<file path="src/rtl/regvec_streamer_pkg.sv">
// ============================================================================
//  Module  : regvec_streamer_pkg
//  Brief   : Shared defaults and FSM state encoding for regvec_streamer.
//  Revision: 1.0 - initial release
// ============================================================================
`default_nettype none

package regvec_streamer_pkg;

   localparam int c_def_data_w   = 16;
   localparam int c_def_num_elem = 64;

   typedef enum logic [1:0] {
      ST_IDLE   = 2'd0,
      ST_STREAM = 2'd1,
      ST_DONE   = 2'd2
   } state_t;

endpackage

`default_nettype wire

</file>
<file path="src/rtl/regvec_abs_cmp.sv">
// ============================================================================
//  Module  : regvec_abs_cmp
//  Brief   : Combinational |x| (unsigned, DATA_W bits) and strict compare
//            against the running maximum.
//  Revision: 1.0 - initial release
// ============================================================================
`default_nettype none

module regvec_abs_cmp #(
   parameter int DATA_W = 16
) (
   input  logic [DATA_W-1:0] i_x,
   input  logic [DATA_W-1:0] i_cur_max,
   output logic [DATA_W-1:0] o_abs,
   output logic              o_gt
);

   // Two's-complement negate in DATA_W bits: the most negative value lands on
   // 2^(DATA_W-1), which is representable as unsigned.
   assign o_abs = i_x[DATA_W-1] ? (~i_x + 1'b1) : i_x;
   assign o_gt  = (o_abs > i_cur_max);

endmodule

`default_nettype wire

</file>
<file path="src/rtl/regvec_streamer.sv">
// ============================================================================
//  Module  : regvec_streamer
//  Brief   : Snapshots a NUM_ELEM x DATA_W vector on start and streams it out
//            one element per accepted valid/ready beat. Optional running
//            argmax of |element| under REGVEC_STREAMER_ARGMAX_EN.
//  Revision: 1.0 - initial release
// ============================================================================
`default_nettype none

module regvec_streamer
   import regvec_streamer_pkg::*;
#(
   parameter int DATA_W   = c_def_data_w,
   parameter int NUM_ELEM = c_def_num_elem,
   parameter int IDX_W    = $clog2(NUM_ELEM)
) (
   input  logic                       clk,
   input  logic                       rst,
   input  logic                       start,
   input  logic                       abort,
   input  logic [DATA_W*NUM_ELEM-1:0] vec_in,
   output logic                       out_valid,
   input  logic                       out_ready,
   output logic [DATA_W-1:0]          out_data,
   output logic [IDX_W-1:0]           out_idx,
   output logic                       out_last,
`ifdef REGVEC_STREAMER_ARGMAX_EN
   output logic [DATA_W-1:0]          max_mag,
   output logic [IDX_W-1:0]           max_idx,
`endif
   output logic                       busy,
   output logic                       done
);

   localparam logic [IDX_W-1:0] c_last_idx = IDX_W'(NUM_ELEM - 1);

   state_t                       r_state;
   state_t                       w_state_next;
   logic [DATA_W*NUM_ELEM-1:0]   r_snap;
   logic [IDX_W-1:0]             r_idx;
   logic                         w_accept;
   logic                         w_last_accept;
   logic                         w_capture;

   assign out_valid     = (r_state == ST_STREAM);
   assign out_idx       = r_idx;
   assign out_data      = r_snap[r_idx*DATA_W +: DATA_W];
   assign out_last      = out_valid && (r_idx == c_last_idx);
   assign busy          = (r_state == ST_STREAM) || (r_state == ST_DONE);
   assign done          = (r_state == ST_DONE);

   assign w_accept      = out_valid && out_ready;
   assign w_last_accept = w_accept && (r_idx == c_last_idx);
   assign w_capture     = (r_state == ST_IDLE) && start && !abort;

   always_comb begin
      w_state_next = r_state;
      if (abort) begin
         w_state_next = ST_IDLE;
      end else begin
         case (r_state)
            ST_IDLE:   if (start) w_state_next = ST_STREAM;
            ST_STREAM: if (w_last_accept) w_state_next = ST_DONE;
            ST_DONE:   w_state_next = ST_IDLE;
            default:   w_state_next = ST_IDLE;
         endcase
      end
   end

   always_ff @(posedge clk or posedge rst) begin
      if (rst) begin
         r_state <= ST_IDLE;
         r_snap  <= '0;
         r_idx   <= '0;
      end else begin
         r_state <= w_state_next;
         if (w_capture) begin
            r_snap <= vec_in;
         end
         // Index returns to 0 after the last beat so non-power-of-two sizes work.
         if (abort || w_last_accept) begin
            r_idx <= '0;
         end else if (w_accept) begin
            r_idx <= r_idx + 1'b1;
         end
      end
   end

`ifdef REGVEC_STREAMER_ARGMAX_EN
   logic [DATA_W-1:0] r_max_mag;
   logic [IDX_W-1:0]  r_max_idx;
   logic [DATA_W-1:0] w_abs;
   logic              w_gt;

   regvec_abs_cmp #(
      .DATA_W    (DATA_W)
   ) u_abs_cmp (
      .i_x       (out_data),
      .i_cur_max (r_max_mag),
      .o_abs     (w_abs),
      .o_gt      (w_gt)
   );

   always_ff @(posedge clk or posedge rst) begin
      if (rst) begin
         r_max_mag <= '0;
         r_max_idx <= '0;
      end else if (abort || w_capture) begin
         r_max_mag <= '0;
         r_max_idx <= '0;
      end else if (w_accept && w_gt) begin
         r_max_mag <= w_abs;
         r_max_idx <= r_idx;
      end
   end

   assign max_mag = r_max_mag;
   assign max_idx = r_max_idx;
`endif

endmodule

`default_nettype wire
</file>
<file path="config.mk">
export PLATFORM = asap7
export DESIGN_NAME = regvec_streamer
export DESIGN_NICKNAME = d
export VERILOG_FILES = /design/src/rtl/regvec_streamer_pkg.sv /design/src/rtl/regvec_abs_cmp.sv /design/src/rtl/regvec_streamer.sv
export SDC_FILE = /design/constraint.sdc
export NUM_CORES = 2
export LEC_CHECK = 0
export BUFFER_PORTS_ARGS = -buffer_cell BUFx2_ASAP7_75t_R
export CORE_UTILIZATION = 50
export CORNER = WC
export CTS_BUF_LIST = BUFx8_ASAP7_75t_R BUFx16f_ASAP7_75t_R
export DETAILED_ROUTE_END_ITERATION = 10
export MAX_ROUTING_LAYER = M5
export PLACE_DENSITY_LB_ADDON = 0.05
export SYNTH_ARGS = -nofsm -noshare
export SYNTH_HDL_FRONTEND = slang
export SYNTH_HIERARCHICAL = 1
export SYNTH_MINIMUM_KEEP_SIZE = 0
export SYNTH_SLANG_ARGS = --single-unit
</file>
<file path="constraint.sdc">
# times in ps, capacitances in fF
create_clock -name clk -period 6840 [get_ports clk]
set_input_delay 1368 -clock clk [delete_from_list [all_inputs] [get_ports clk]]
set_output_delay 1368 -clock clk [all_outputs]
set_load 1 [all_outputs]
</file>
==> flow_summary_export.csv <==
group,metric,value,unit
status,run_status,"complete, no violations",
timing,fin_crit_sh,0.361,
timing,clock-skew-final,20.1,ps
global_route,grt_usage,0.220,
global_route,grt_pass1_wl,34400,um
synth,yosys_warnings,32,
critical_path,reg2reg_slack,5595,ps
critical_path,cp.arrival,1100,ps
timing,min_period,2468,ps
min_path,hold_start,"r_snap[670]",
detailed_routing,vias_per_cell,8.05,
place,place.gp.congestion,0.745,
synth,ys_seq_area_frac,0.502,
clock_tree,clock_latency,164,ps
global_route,grt_max_degree,109,
clock_tree,cts_buffer_depth,3,
timing,hold_violations,0,
power_and_ir_drop,power_density,449,nW/um^2
floorplan,pin_count,1055,
timing,max_freq,405,MHz
clock_tree,root_buffer,"BUFx8",
clock_tree,cts.clk_slew.worst_paths,24,ps
timing,fin_setup_tns,0,ps
min_path,min_path_type,"register to register",
floorplan,core-area,1540,um^2
place,dp_hpwl,18900,um
layout,syn2layout_area_growth,16.8,%
timing,rsz0062_at_grt,"no",
clock_tree,cts_tree,"built",
clock_tree,post-cts-setup-buffers,0,
critical_path,worst_setup_path_end_kind,"output pin",
synth,ys_seq_elements,1032,
timing,slew_viol_final,0,
clock_tree,cts.sinks,1032,
layout,n_antenna_cell,0,
floorplan,num_rows,145,
critical_path,crit_type,"register to output pin",
floorplan,die_area,1720,um^2
synth,syn_avg_cell_area,0.151,um^2
min_path,hold_path_depth,2,
detailed_routing,wl_per_cell,3.42,um
detailed_routing,drcViolationCount,0,
critical_path,cp.required,5472,ps
floorplan,die_h,41.5,um
place,port_buffers,1054,
global_route,grt_pass1_vias,49800,
clock_tree,cts.hold.buffers_added,0,
critical_path,crit_fanout,108,
synth,syn_area,779,um^2
flow_run,cap_violations,0,
clock_tree,cts_made_buffers,60,
detailed_routing,vias,59300,
global_route,grt-ovfl-total,0,
critical_path,rr_endpoint,"r_snap[823]",
critical_path,crit_start,"out_idx[0]",
timing,worstMarginPinSlew,303,ps
critical_path,rr_startpoint,"r_state[0]",
floorplan,start_util,0.505,
detailed_routing,final_antenna_net_count,0,
synth,ys_types,27,
timing,finalSetupViolCount,0,
detailed_routing,dr.pass1.iters,4,
timing,slew_headroom,0.0527,
clock_tree,htreeDepth,2,
detailed_routing,routed_wl,25200,um
detailed_routing,drt_iter0_markers,2007,
layout,fin_nets,7988,
synth,syn_inst,5160,
power_and_ir_drop,peakVddDrop,237,uV
power_and_ir_drop,leakage,8.61,uW
critical_path,worstRegToRegCells,8,
timing,hold_slack,100,ps
floorplan,fp.dieW,41.5,um
layout,n_fill_cell,8469,
clock_tree,cts_repair_resize_count,0,
critical_path,start_kind,"register",
layout,layout-drive-gt1-share,0.449,
min_path,hold_end,"r_snap[670]",
cell usage in the layout, fill, tap and decap left out, drive strengths merged, types with 3 or more instances in the layout:
| cell type | Yosys | final |
|---|---|---|
| BUF | 426 | 1204 |
| NAND2 | 1097 | 1097 |
| DFFASRHQN | 1032 | 1032 |
| TIEHI | 1 | 1032 |
| OA21 | 1025 | 1025 |
| OR2 | 359 | 359 |
| OA211 | 352 | 352 |
| INV | 237 | 271 |
| AND2 | 134 | 134 |
| AO21 | 130 | 130 |
| AOI211 | 128 | 128 |
| OR4 | 113 | 113 |
| AND3 | 66 | 66 |
| OR3 | 18 | 18 |
| AO33 | 16 | 16 |
| OA22 | 16 | 16 |
| OAI21 | 3 | 3 |
per-layer routing:
metal / routed length, um / track usage / up-vias / share of wire
M7: 0 / - / - / 0
M3: 9920 / 0.272 / 5309 / 0.39
M6: 0 / - / 0 / 0
M1: - / - / 20000 / -
M4: 4430 / 0.0858 / 821 / 0.18
M5: 1860 / 0.0719 / 0 / 0.074
M2: 9000 / 0.425 / 33200 / 0.36
synthesized netlist by cell type:
cell type / count / area share
NAND2x1: 1097 / 0.12
DFFASRHQNx1: 1032 / 0.50
OA21x2: 1025 / 0.13
BUFx2: 377 / 0.035
OR2x2: 359 / 0.040
OA211x2: 352 / 0.053
INVx1: 235 / 0.013
AND2x2: 134 / 0.015
AO21x1: 130 / 0.015
AOI211x1: 128 / 0.029
OR4x1: 113 / 0.015
AND3x1: 66 / 0.0074
BUFx6f: 28 / 0.0052
OR3x1: 18 / 0.0020
AO33x2: 16 / 0.0030
OA22x2: 16 / 0.0030
BUFx3: 15 / 0.0017
BUFx4f: 5 / 0.00075
OAI21x1: 3 / 0.00045
INVx2: 2 / 0.00015
NOR2x1: 2 / 0.00022
XNOR2x2: 2 / 0.00041
AND4x1: 1 / 0.00013
AOI21x1: 1 / 0.00015
BUFx12f: 1 / 0.00034
OR5x1: 1 / 0.00015
TIEHIx1: 1 / 0.000056
final cells by class:
| cell class | count | area [um^2] | share of cell area |
|---|---|---|---|
| clock buffer | 72 | 20.8 | 0.0228 |
| clock inverter | 35 | 2.64 | 0.00290 |
| inverter | 237 | 10.6 | 0.0117 |
| multi-input combinational | 3464 | 343 | 0.377 |
| sequential | 1032 | 391 | 0.430 |
| tap | 363 | 10.6 | 0.0116 |
| tie | 1032 | 45.1 | 0.0496 |
| timing repair buffer | 1132 | 85.2 | 0.0937 |
where the power goes:
| part | switching, uW | internal (uW) | total, uW |
|---|---|---|---|
| Clock | 50.9 | 52.0 | 103 |
| Combinational | 53.6 | 59.6 | 119 |
| Sequential | 18.2 | 165 | 186 |
| Total | 123 | 277 | 408 |
worst max-delay path by stage:
stage	endpoint	slack, ps	cells after the start
floorplan	out_idx[0]	372	1
global placement	r_snap[794]	4428	9
detailed placement	r_snap[794]	4427	9
CTS	out_data[11]	4375	10
global route	out_data[10]	4334	9
finish	out_data[14]	4372	9
worst max-delay path, stage by stage (launching register included):
cell and delay (ps):
DFFASRHQNx1 135, INVx6 95, BUFx5 141, BUFx3 150
OA211x2 91, AOI211x1 29, OR4x1 89, AND3x1 36
OA22x2 39, BUFx2 37
sequential cells by signal, summed over array words and instances (netlist names):
name	count
r_state	2
r_snap	1024
out_idx	6
logic make-up after synthesis:
group                  after synthesis  share of synthesized area
other                                1                  0.0000562
AO/OA/AOI/OAI                     1671                      0.237
AND/OR/NAND/NOR                   1791                      0.203
flip-flops                        1032                      0.502
XOR/XNOR                             2                   0.000412
buffers and inverters              663                     0.0567
through the flow:
stage	total power [uW]	worst slack [ps]	instance area, um^2	std cells	utilization
after global routing	419	4334	909	7367	0.589
after detailed placement	305	4427	886	7260	0.574
after floorplan	291	372	824	6191	-
after CTS	406	4375	909	7367	0.589
final	408	4372	909	7367	0.589
after global placement	304	4428	886	7260	0.574
(Power assumes the default switching activity.)
